==> config.mk <==
export PLATFORM = asap7
export DESIGN_NAME = loop_nest_scheduler_flat
export DESIGN_NICKNAME = d
export VERILOG_FILES = /design/src/rtl/loop_nest_scheduler_pkg.sv /design/src/rtl/loop_nest_scheduler_if.sv /design/src/rtl/loop_nest_scheduler_ii_pacer.sv /design/src/rtl/loop_nest_scheduler.sv /design/src/flat_wrapper.sv
export SDC_FILE = /design/constraint.sdc
export NUM_CORES = 1
export LEC_CHECK = 0
export BUFFER_PORTS_ARGS = -buffer_cell BUFx2_ASAP7_75t_R
export CORE_MARGIN = 1
export CORE_UTILIZATION = 41
export CORNER = BC
export DETAILED_ROUTE_END_ITERATION = 6
export PLACE_DENSITY_LB_ADDON = 0.12
export SYNTH_ARGS = -nofsm -noshare
export SYNTH_HDL_FRONTEND = slang
export SYNTH_HIERARCHICAL = 1
export SYNTH_MINIMUM_KEEP_SIZE = 0
export SYNTH_SLANG_ARGS = --single-unit
export TNS_END_PERCENT = 1
==> constraint.sdc <==
# times in ps, capacitances in fF
create_clock -name clk -period 655 [get_ports clk]
set_input_delay 0 -clock clk [delete_from_list [all_inputs] [get_ports clk]]
set_output_delay 0 -clock clk [all_outputs]
set_load 2 [all_outputs]
==> src/rtl/loop_nest_scheduler_pkg.sv <==
// Shared types for the two-level loop nest scheduler.
// Optional build macro LOOP_SCHED_PERF_EN adds a stall-cycle counter to the top.
package loop_sched_pkg;
    localparam int DEFAULT_W = 32;

    typedef enum logic [1:0] {
        IDLE  = 2'd0,
        ISSUE = 2'd1,
        DRAIN = 2'd2,
        DONE  = 2'd3
    } sched_state_e;
endpackage

==> src/rtl/loop_nest_scheduler_if.sv <==
// Control/status bundle between the loop nest scheduler (slave) and its user (master).
// stall_cycles exists only when LOOP_SCHED_PERF_EN is defined.
interface loop_nest_scheduler_if #(
    parameter int W = loop_sched_pkg::DEFAULT_W
) ();
    logic         start;
    logic         stall;
    logic         busy;
    logic         iter_valid;
    logic [W-1:0] outer_idx;
    logic [W-1:0] inner_idx;
    logic         last_iter;
    logic         done;
`ifdef LOOP_SCHED_PERF_EN
    logic [W-1:0] stall_cycles;
`endif

    modport master (
        output start, stall,
`ifdef LOOP_SCHED_PERF_EN
        input  stall_cycles,
`endif
        input  busy, iter_valid, outer_idx, inner_idx, last_iter, done
    );

    modport slave (
        input  start, stall,
`ifdef LOOP_SCHED_PERF_EN
        output stall_cycles,
`endif
        output busy, iter_valid, outer_idx, inner_idx, last_iter, done
    );
endinterface

==> src/rtl/loop_nest_scheduler_ii_pacer.sv <==
// Initiation-interval pacer: fires on unstalled cycles where the pace count is 0.
// The count advances only on unstalled cycles and is held at 0 while clear is high.
module ii_pacer #(
    parameter int II = 1
) (
    input  logic clk,
    input  logic rst,
    input  logic clear,
    input  logic stall,
    output logic fire
);
    localparam int PW = (II > 1) ? $clog2(II) : 1;
    localparam logic [PW-1:0] PACE_LAST = PW'(II - 1);

    logic [PW-1:0] pace;

    always_ff @(posedge clk) begin
        if (rst || clear)
            pace <= '0;
        else if (!stall)
            pace <= (pace == PACE_LAST) ? '0 : pace + 1'b1;
    end

    assign fire = (pace == '0) && !stall;
endmodule

==> src/rtl/loop_nest_scheduler.sv <==
// Issues a row-major two-level loop nest at one iteration per II unstalled cycles,
// drains DEPTH cycles, then pulses done. Optional: LOOP_SCHED_PERF_EN (stall_cycles).
module loop_nest_scheduler
    import loop_sched_pkg::*;
#(
    parameter int N_OUTER = 4,
    parameter int N_INNER = 4,
    parameter int II      = 1,
    parameter int DEPTH   = 3,
    parameter int W       = DEFAULT_W
) (
    input  logic                  clk,
    input  logic                  rst,
    loop_nest_scheduler_if.slave  bus
);
    if (N_OUTER < 1 || N_INNER < 1 || II < 1) begin : g_bad_params
        $error("loop_nest_scheduler: N_OUTER, N_INNER and II must all be >= 1");
    end

    localparam logic [W-1:0] OUTER_LAST = W'(N_OUTER - 1);
    localparam logic [W-1:0] INNER_LAST = W'(N_INNER - 1);
    localparam logic [W-1:0] DRAIN_LOAD = W'(DEPTH);

    sched_state_e state_q, state_d;
    logic [W-1:0] outer_q, outer_d;
    logic [W-1:0] inner_q, inner_d;
    logic [W-1:0] drain_q, drain_d;
    logic         fire;
    logic         iter_valid;
    logic         last_iter;

    // Pace is pinned to 0 outside ISSUE so each nest starts with an immediate issue.
    ii_pacer #(.II(II)) u_pacer (
        .clk   (clk),
        .rst   (rst),
        .clear (state_q != ISSUE),
        .stall (bus.stall),
        .fire  (fire)
    );

    assign iter_valid = (state_q == ISSUE) && fire;
    assign last_iter  = iter_valid && (outer_q == OUTER_LAST) && (inner_q == INNER_LAST);

    always_ff @(posedge clk) begin
        if (rst) begin
            state_q <= IDLE;
            outer_q <= '0;
            inner_q <= '0;
            drain_q <= '0;
        end else begin
            state_q <= state_d;
            outer_q <= outer_d;
            inner_q <= inner_d;
            drain_q <= drain_d;
        end
    end

    always_comb begin
        state_d = state_q;
        outer_d = outer_q;
        inner_d = inner_q;
        drain_d = drain_q;
        case (state_q)
            IDLE: begin
                if (bus.start) begin
                    state_d = ISSUE;
                    outer_d = '0;
                    inner_d = '0;
                end
            end
            ISSUE: begin
                if (last_iter) begin
                    state_d = (DEPTH == 0) ? DONE : DRAIN;
                    drain_d = DRAIN_LOAD;
                end else if (iter_valid) begin
                    if (inner_q == INNER_LAST) begin
                        inner_d = '0;
                        outer_d = outer_q + W'(1);
                    end else begin
                        inner_d = inner_q + W'(1);
                    end
                end
            end
            DRAIN: begin
                if (!bus.stall) begin
                    drain_d = drain_q - W'(1);
                    if (drain_q == W'(1))
                        state_d = DONE;
                end
            end
            DONE: begin
                state_d = IDLE;
                outer_d = '0;
                inner_d = '0;
            end
            default: state_d = IDLE;
        endcase
    end

    assign bus.busy       = (state_q != IDLE);
    assign bus.iter_valid = iter_valid;
    assign bus.last_iter  = last_iter;
    assign bus.done       = (state_q == DONE);
    assign bus.outer_idx  = outer_q;
    assign bus.inner_idx  = inner_q;

`ifdef LOOP_SCHED_PERF_EN
    logic [W-1:0] stall_cnt;

    always_ff @(posedge clk) begin
        if (rst)
            stall_cnt <= '0;
        else if (state_q == IDLE && bus.start)
            stall_cnt <= '0;
        else if ((state_q == ISSUE || state_q == DRAIN) && bus.stall && stall_cnt != '1)
            stall_cnt <= stall_cnt + W'(1);
    end

    assign bus.stall_cycles = stall_cnt;
`endif
endmodule

==> src/flat_wrapper.sv <==
// flat-port wrapper written by rule: the top's interface ports become plain ports
module loop_nest_scheduler_flat import loop_sched_pkg::*;
#(
    parameter int N_OUTER = 4,
    parameter int N_INNER = 4,
    parameter int II      = 1,
    parameter int DEPTH   = 3,
    parameter int W       = DEFAULT_W
)
  (clk, rst, bus_start, bus_stall, bus_busy, bus_iter_valid, bus_outer_idx, bus_inner_idx, bus_last_iter, bus_done);
  loop_nest_scheduler_if #(.W(W)) bus_i ();
  input  logic clk;
  input  logic rst;
  input wire logic [$bits(bus_i.start)-1:0] bus_start;
  input wire logic [$bits(bus_i.stall)-1:0] bus_stall;
  output wire logic [$bits(bus_i.busy)-1:0] bus_busy;
  output wire logic [$bits(bus_i.iter_valid)-1:0] bus_iter_valid;
  output wire logic [$bits(bus_i.outer_idx)-1:0] bus_outer_idx;
  output wire logic [$bits(bus_i.inner_idx)-1:0] bus_inner_idx;
  output wire logic [$bits(bus_i.last_iter)-1:0] bus_last_iter;
  output wire logic [$bits(bus_i.done)-1:0] bus_done;
  assign bus_i.start = bus_start;
  assign bus_i.stall = bus_stall;
  assign bus_busy = bus_i.busy;
  assign bus_iter_valid = bus_i.iter_valid;
  assign bus_outer_idx = bus_i.outer_idx;
  assign bus_inner_idx = bus_i.inner_idx;
  assign bus_last_iter = bus_i.last_iter;
  assign bus_done = bus_i.done;
  loop_nest_scheduler #(.N_OUTER(N_OUTER), .N_INNER(N_INNER), .II(II), .DEPTH(DEPTH), .W(W)) u_core (.clk(clk), .rst(rst), .bus(bus_i));
endmodule
Yosys cells after proc, flatten, opt, wreduce, memory -nomap -nowiden. Index checks and enable logic that the tools add are counted.

Equality and inequality tests: 14. Add/subtract/negate cells: 4. Reductions and logical operators: 14. Multiplexer cells: 18. Bitwise gates (word level): 1.

Operators by type and width (count): 2-to-1 mux 32 bit (9); one-hot mux 32 bit (3 select lines) (2); adder 32 x 1 -> 32 bit, second input constant (2); == test 32 x 2 -> 1 bit, second input constant (2); one-hot mux 32 bit (2 select lines) (1); == test 32 x 1 -> 1 bit, second input constant (1); subtractor 32 x 1 -> 32 bit, second input constant (1); inequality test 2 bit, second input constant (5); 2-to-1 mux 2 bit (4); one-hot mux 2 bit (4 select lines) (1); AND reduction 4 bit (2); inequality test 2 x 1 -> 1 bit, second input constant (3); AND reduction 5 bit (1); == test 2 bit, second input constant (2); logical AND 1 bit (4); nonzero test 2 bit (2); AND reduction 3 bit (1); nonzero test 3 bit (1); == test 2 x 1 -> 1 bit, second input constant (1); logical NOT 2 bit (1); adder 1 bit, second input constant (1); logical NOT 1 bit (1); logical OR 1 bit (1); 2-to-1 mux 1 bit (1); inverter 1 bit (1).

Output and inout bits: 68. Word-level logic and storage cells: 56. Bits of input ports: 4. Register bits after elaboration: 99.

Logic depth before layout (Yosys ltp). Gate-level depths: netlist of run 1.

Depth in word-level cells: 7. Gate-level depth with buffers: 10. Mapped depth without buffers: 7.

By module. The synthesis of run 1 kept the hierarchy.

Modules (own cells, without submodules): loop_nest_scheduler (times used 1, sequential area each 28.577 sq um, cells each 680, area an instance 85.847 sq um); ii_pacer (times used 1, sequential area each 0.000 sq um, cells each 1, area an instance 0.073 sq um).

Least setup slack after synthesis of run 1. OpenSTA, ideal clock, no wires.

Path type: register to register. Start point: register u_core.drain_q[8]. End point: register u_core.drain_q[20]. Cell stages (with the launch flop): 8. Setup time: 15.0 ps. Path buffers: 1. Setup slack: 407.6 ps. Data arrival time: 232.4 ps. Clock period less this slack: 247.4 ps. Path through: DFFHQNx1 > AND4x1 > AND5x1 > AND2x2 > AO31x2 > BUFx4f > AND5x1 > OR2x2.

Word-level cells in the longest chain between the ends: 3.

RTL lines: start: declaration (line loop_nest_scheduler.sv:27) `logic [W-1:0] drain_q, drain_d;`; start signal: assignment (line loop_nest_scheduler.sv:54) `drain_q <= drain_d;`; subtractor 32 x 1 -> 32 bit (line loop_nest_scheduler.sv:86) `drain_d = drain_q - W'(1);`; 2-to-1 mux 32 bit (line loop_nest_scheduler.sv:85) `if (!bus.stall) begin`; one-hot mux 32 bit (2 select lines) (line loop_nest_scheduler.sv:63) `case (state_q)`.

No other way between the ends. The select of a mux whose other input is x is not followed. A chain may end at the register's enable or synchronous reset.

Worst setup path in the final report of run 1.
Start point: register u_core.outer_q[12] (netlist: u_core/bus.outer_idx[12]). End point: register u_core.inner_q[16] (netlist: u_core/bus.inner_idx[16]).

Word-level cells in the longest chain between the ends: 5.

RTL lines: start: declaration (line loop_nest_scheduler.sv:25) `logic [W-1:0] outer_q, outer_d;`; start signal: assignment (line loop_nest_scheduler.sv:52) `outer_q <= outer_d;`; == test 32 x 2 -> 1 bit (line loop_nest_scheduler.sv:42) `assign last_iter = iter_valid && (outer_q == OUTER_LAST) && (inner_q == INNER_LAST);`; logical AND 1 bit (2 in series) (line loop_nest_scheduler.sv:42); inequality test 2 bit (no line); AND reduction 4 bit (no line); end signal: assignment (line loop_nest_scheduler.sv:53) `inner_q <= inner_d;`; end: declaration (line loop_nest_scheduler.sv:26) `logic [W-1:0] inner_q, inner_d;`.

No other way between the ends.

==> flow_summary.ini, run 1 <==
[timing]
rsz0062_at_grt = false
fin_skew_ps = 3.67
holdWs_ps = 6.70
tns_ps = 0
slew_violations = 0
fin_crit_sh_pct = 49.7
slew-limit-headroom_pct = 34.3
finalSetupViolations = 0
hold_violations = 0
worst_pin_slew_ps = 210
fin_crit_ps = 325
fmax_mhz = 3070

[min_path]
hold_end = u_core/state_q[0]$_SDFFE_PP0P_
worstHoldPathType = input port to register
hold_depth = 5
min_from = bus_start

[routing]
via_count = 6547
via_per_inst = 7.87
drc = 0
m3_length_um = 920
ant_nets = 0
wl_m4_um = 128
top_layer_used = M5
firstDrtPassIters = 4
finalWirelength_um = 1890
wl_per_cell_um = 2.27
drt_iter0_drc = 207
wl_m2_um = 789

[clock_network]
cts_root_buffer = BUFx4
cts_resized = 0
cts_tree = built
clk_path_buf_depth = 2
cts_sinks = 98
clk_latency_ps = 49
postCtsSetupBuffers = 0
cts_buffers = 9
clkTransAtPathRegs_ps = 21
htree_levels = 3

[placed_design]
place_congestion = 0.587
portBuffers = 71
dpl.hpwl_um = 1360

[pwr]
swShare_pct = 25.3
seqPwrFrac_pct = 56.8
intPower_mw = 0.302
combPwrFrac_pct = 8.8
clock_power_share_pct = 34.4
p_sw_mw = 0.102
leakagePower_nw = 60.1
power.density_nw_per_um2 = 4400
vdd_drop_max_mv = 1.11

[die]
fp.coreArea_um2 = 206
initial_core_util_pct = 41.6
placementRows = 53
dieArea_um2 = 271
die_x_um = 16.5
io_pins = 72
die_h_um = 16.5

[logic_synthesis]
synth_area_um2 = 85.9
synthCells = 681
avgSynthCellArea_um2 = 0.126
syn_nets = 685
synth_seq_area_share_pct = 33.3
ys_warn_count = 34
ys_seq_elements = 98
synth_cell_type_count = 39

[global_routing]
grt_pass1_vias = 6023
grt_max_degree = 39
track_usage_pct = 8.50
grt_pass1_wl_um = 2990
grt.overflow.total = 0

[finish]
diodes = 0
area_delta_synth_final_pct = 6.99
nFillCells = 1096
nets = 726
drive_above_1_share_pct = 33.5

[setup_path]
crit_type = register to register
timing.rr.start = u_core/bus.outer_idx[12]$_SDFFE_PP0P_
r2r_setup_slack_ps = 330
required_ps = 704
r2r_end = u_core/bus.inner_idx[16]$_SDFFE_PP0P_
rr_worst_depth = 6
end_kind = register
worstSetupStartpointType = register
critPathArrivalTime_ps = 374
worst-path-max-fanout = 26

[run_status]
status = finished, final reports clean

[flow_run]
drv.max_cap_violation_count = 0
[metal layers]
layer  global-route usage (%)  vias to the layer above
M5                       2.56                        0
M7                          0                        -
M2                       20.3                     3625
M4                       1.52                       51
M1                          -                     2532
M6                          0                        0
M3                       17.0                      339
[through the flow]
stage                     instances  worst slack, ps  power [mW]  utilization [%]  instance area (um2)
after floorplan                 681              408       0.271                -                 85.9
after global placement          811              333       0.274             43.5                 89.8
after detailed placement        811              331       0.274             43.5                 89.8
after CTS                       832              333       0.406             44.6                 91.9
after global routing            832              323       0.414             44.6                 91.9
final                           832              330       0.404             44.6                 91.9
[power groups by stage]
| stage | sequential, mW | combinational [mW] | clock (mW) |
|---|---|---|---|
| finish | 0.230 | 0.0355 | 0.139 |
| global placement | 0.239 | 0.0347 | 0 |
| floorplan | 0.238 | 0.0330 | 0 |
| global route | 0.230 | 0.0370 | 0.147 |
| detailed placement | 0.239 | 0.0347 | 0 |
| CTS | 0.230 | 0.0355 | 0.141 |
[cell type report]
type	count	area, um2	area share (%)
multi-input cells	441	48.7	52.9
flip-flops and latches	98	28.6	31.1
repair buffers	77	5.61	6.11
inverters	95	4.26	4.63
well taps	106	3.09	3.36
clock buffers	14	1.65	1.79
clock inverters	1	0.0729	0.0793
[synth_stat cells (all sizes together)]
cell / instances / area share, %
AND2: 32 / 3.3
AND3: 41 / 4.3
AND4: 43 / 5.1
AND5: 26 / 3.5
AO21: 20 / 2.0
AO221: 3 / 0.51
AO31: 10 / 2.7
AO32: 2 / 0.27
AOI21: 10 / 1.4
AOI211: 9 / 1.8
AOI22: 7 / 1.2
BUF: 47 / 5.1
DFFHQN: 98 / 33
INV: 95 / 5.0
NAND2: 20 / 2.0
NAND3: 5 / 0.93
NOR2: 15 / 1.6
NOR3: 4 / 0.75
OA21: 37 / 4.4
OA211: 16 / 2.2
OA31: 10 / 2.5
OAI21: 31 / 4.2
OR2: 18 / 1.8
OR3: 36 / 3.8
OR4: 28 / 3.4
OR5: 8 / 1.1
XNOR2: 8 / 1.5
XOR2: 2 / 0.37
[kinds of logic after synthesis]
family / Yosys count / share of synthesized area, %
simple gates: 276 / 31.5
flops: 98 / 33.3
buf+inv: 142 / 10.1
compound gates: 155 / 23.2
xor+xnor: 10 / 1.87
[state kept, by name (all words and copies together) (netlist names)]
| register | count |
|---|---|
| u_core/bus.outer_idx | 32 |
| u_core/bus.inner_idx | 32 |
| u_core/state_q | 2 |
| u_core/drain_q | 32 |
[worst max-delay path, stage by stage, from the launching register on]
cell,delay [ps]
DFFHQNx1,65
AND4x1,29
AND5x1,30
AND4x1,46
AO21x1,85
NOR3x1,37
OA21x2,25
[how the worst max path moves through the flow]
stage	startpoint	endpoint	slack [ps]	cells after the start
floorplan	u_core/drain_q[8]$_SDFFE_PP0P_	u_core/drain_q[20]$_SDFFE_PP0P_	408	7
global placement	u_core/bus.outer_idx[12]$_SDFFE_PP0P_	u_core/bus.inner_idx[16]$_SDFFE_PP0P_	333	6
detailed placement	u_core/bus.outer_idx[12]$_SDFFE_PP0P_	u_core/bus.inner_idx[16]$_SDFFE_PP0P_	331	6
CTS	u_core/bus.outer_idx[12]$_SDFFE_PP0P_	u_core/bus.inner_idx[16]$_SDFFE_PP0P_	333	6
global route	u_core/bus.outer_idx[12]$_SDFFE_PP0P_	u_core/bus.inner_idx[16]$_SDFFE_PP0P_	323	6
finish	u_core/bus.outer_idx[12]$_SDFFE_PP0P_	u_core/bus.inner_idx[16]$_SDFFE_PP0P_	330	6
[cells in the final DEF (no fill, tap or decap), types with 4 or more instances in the layout]
| cell type | instances |
|---|---|
| OR5x1 | 8 |
| DFFHQNx1 | 98 |
| XNOR2x2 | 8 |
| NOR3x1 | 4 |
| OA21x2 | 37 |
| BUFx2 | 79 |
| BUFx4 | 9 |
| AND2x2 | 32 |
| OR4x1 | 26 |
| OR2x2 | 18 |
| NOR2x1 | 14 |
| AOI22x1 | 7 |
| AND3x1 | 35 |
| NAND2x1 | 20 |
| AOI21x1 | 10 |
| OA211x2 | 16 |
| INVx1 | 89 |
| AND4x1 | 43 |
| AO21x1 | 20 |
| INVx2 | 5 |
| OAI21x1 | 31 |
| OR3x1 | 33 |
| AOI211x1 | 9 |
| AO31x2 | 10 |
| AND5x1 | 26 |
| NAND3x1 | 5 |
| OA31x2 | 10 |
| AND3x2 | 6 |
[repair_timing]
item,4_1_cts,5_1_grt
endpoints found under the hold margin,13,0
setup endpoints to repair,0,0
hold buffers,6,0
(Power assumes the default switching activity.)
==> inputs of run 2 (changes only) <==
clock period = 280 ps   (was 655 ps; I/O delays follow)
==> flow_summary.ini, run 2 (synthesis results as in run 1) <==
[routing]
wl_m4_um = 123
wl_per_cell_um = 2.24
m3_length_um = 976
via_per_inst = 7.58
firstDrtPassIters = 4
wl_m2_um = 814
via_count = 6660
drc = 0
drt_iter0_drc = 119
ant_nets = 0
finalWirelength_um = 1970

[setup_path]
crit_type = register to primary output
worst-path-max-fanout = 13
worstSetupEndpoint = bus_last_iter
r2r_setup_slack_ps = 21
crit_start = u_core/bus.inner_idx[4]$_SDFFE_PP0P_
cpMaxStageDelayCell = DFFHQNx2
cpLargestDelayFamily = simple AND/OR/NAND/NOR gates
slowest_delay_ps = 54
required_ps = 280
end_kind = primary output
crit_chain = AND4x1 -> AND5x1 -> AND3x1 -> NAND3x2 -> INVx2 -> BUFx3 -> BUFx2
crit_buf_inv = 3
rr_worst_depth = 7
crit_cells = 7
timing.rr.start = u_core/bus.inner_idx[10]$_SDFFE_PP0P_
worstSetupStartpointType = register
critPathArrivalTime_ps = 270
r2r_end = u_core/bus.inner_idx[28]$_SDFFE_PP0P_

[placed_design]
place_ws_ps = 25.4
place_congestion = 0.582
portBuffers = 71
dpl.hpwl_um = 1480

[timing]
fin_skew_ps = 3.99
slew-limit-headroom_pct = 73.4
fin_crit_sh_pct = 96.4
fmax_mhz = 3700
finalSetupViolations = 0
tns_ps = 0
fin_ws_ps = 10.0
worst_pin_slew_ps = 85.0
rsz0062_at_grt = false
slew_violations = 0
fin_crit_ps = 270
hold_violations = 0

[min_path]
worstHoldPathType = input port to register
min_from = bus_start

[clock_network]
clk_latency_ps = 50
cts_root_buffer = BUFx4
cts_tree = built
clkTransAtPathRegs_ps = 21
cts_sinks = 98
cts_buffers = 9
postCtsSetupBuffers = 0
htree_levels = 3
clk_path_buf_depth = 2

[finish]
diodes = 0
layout_common_cells = DFFHQNx1 (93), INVx1 (89), BUFx2 (79), BUFx3 (43), AND4x1 (43)
nets = 773
mostFrequentLayoutCell = DFFHQNx1
area_delta_synth_final_pct = 12.6
utilization_pct = 46.9
drive_above_1_share_pct = 38.3

[die]
io_pins = 72
die_x_um = 16.5
placementRows = 53
fp.coreArea_um2 = 206
dieArea_um2 = 271
initial_core_util_pct = 41.6
die_h_um = 16.5

[global_routing]
track_usage_pct = 8.91
grt_max_degree = 33
grt_pass1_wl_um = 3120
grt.overflow.total = 0
grt_pass1_vias = 6282

[pwr]
vdd_drop_max_mv = 3.36
leakagePower_nw = 67.6
power.density_nw_per_um2 = 10100
totalPowerFinal_mw = 0.982

[flow_run]
drv.max_cap_violation_count = 0

[run_status]
status = finished, final reports clean
-- run 2: changes by cell type in the layout (fill, tap and decap cells not counted) --
cell	before	now
BUFx12	2	1
BUFx24	0	1
BUFx3	0	43
BUFx4f	1	2
BUFx6f	0	4
DFFHQNx1	98	93
DFFHQNx2	0	5
INVx3	2	1
NAND3x1	5	4
NAND3x2	0	1
-- run 2: what timing repair did --
item                       4_1_cts  5_1_grt
setup endpoints to repair        0        1
hold endpoints to repair        13        0
gates resized for setup          0        6
hold buffers                     6        0
-- run 2: area by class of cell --
cell class	count	area, um2
Timing Repair Buffer	124	9.96
Fill cell	1101	110
Inverter	95	4.26
Multi-Input combinational cell	441	48.8
Sequential cell	98	28.6
Clock buffer	15	1.97
Tap cell	106	3.09
-- run 2: how the worst min path moves through the flow --
stage,endpoint,slack (ps),cells after the start
3_3_place_gp,u_core/state_q[1]$_SDFFE_PP0P_,17,2
2_1_floorplan,u_core/state_q[1]$_SDFFE_PP0P_,14,2
3_5_place_dp,u_core/state_q[1]$_SDFFE_PP0P_,17,2
4_1_cts,u_core/state_q[0]$_SDFFE_PP0P_,3,5
6_report,u_core/state_q[0]$_SDFFE_PP0P_,6,5
5_1_grt,u_core/state_q[0]$_SDFFE_PP0P_,3,5
-- run 2: worst register-to-register path: cells and delay by family (launching register included) --
| kind | cells | stage delay (ps) |
|---|---|---|
| flip-flops | 1 | 41 |
| AO/OA/AOI/OAI | 1 | 12 |
| AND/OR/NAND/NOR | 5 | 176 |
| buffers and inverters | 1 | 19 |
-- run 2: metal layers --
layer	global-route usage, %	share of wire (%)
M3	17.7	50
M6	0	0
M7	0	0
M2	21.3	41
M5	2.43	2.6
M4	1.80	6.3
-- run 2: power breakdown --
group,internal (mW),switching (mW)
Combinational,0.0374,0.0577
Sequential,0.530,0.00381
Clock,0.175,0.178
Total,0.742,0.240
-- run 2: per-stage QoR --
stage	hold slack [ps]	instances	instance area, um2
2_1_floorplan	13.7	681	85.9
3_3_place_gp	17.0	858	94.1
3_5_place_dp	17.2	858	94.1
4_1_cts	3.43	879	96.5
5_1_grt	3.47	879	96.7
6_report	6.25	879	96.7
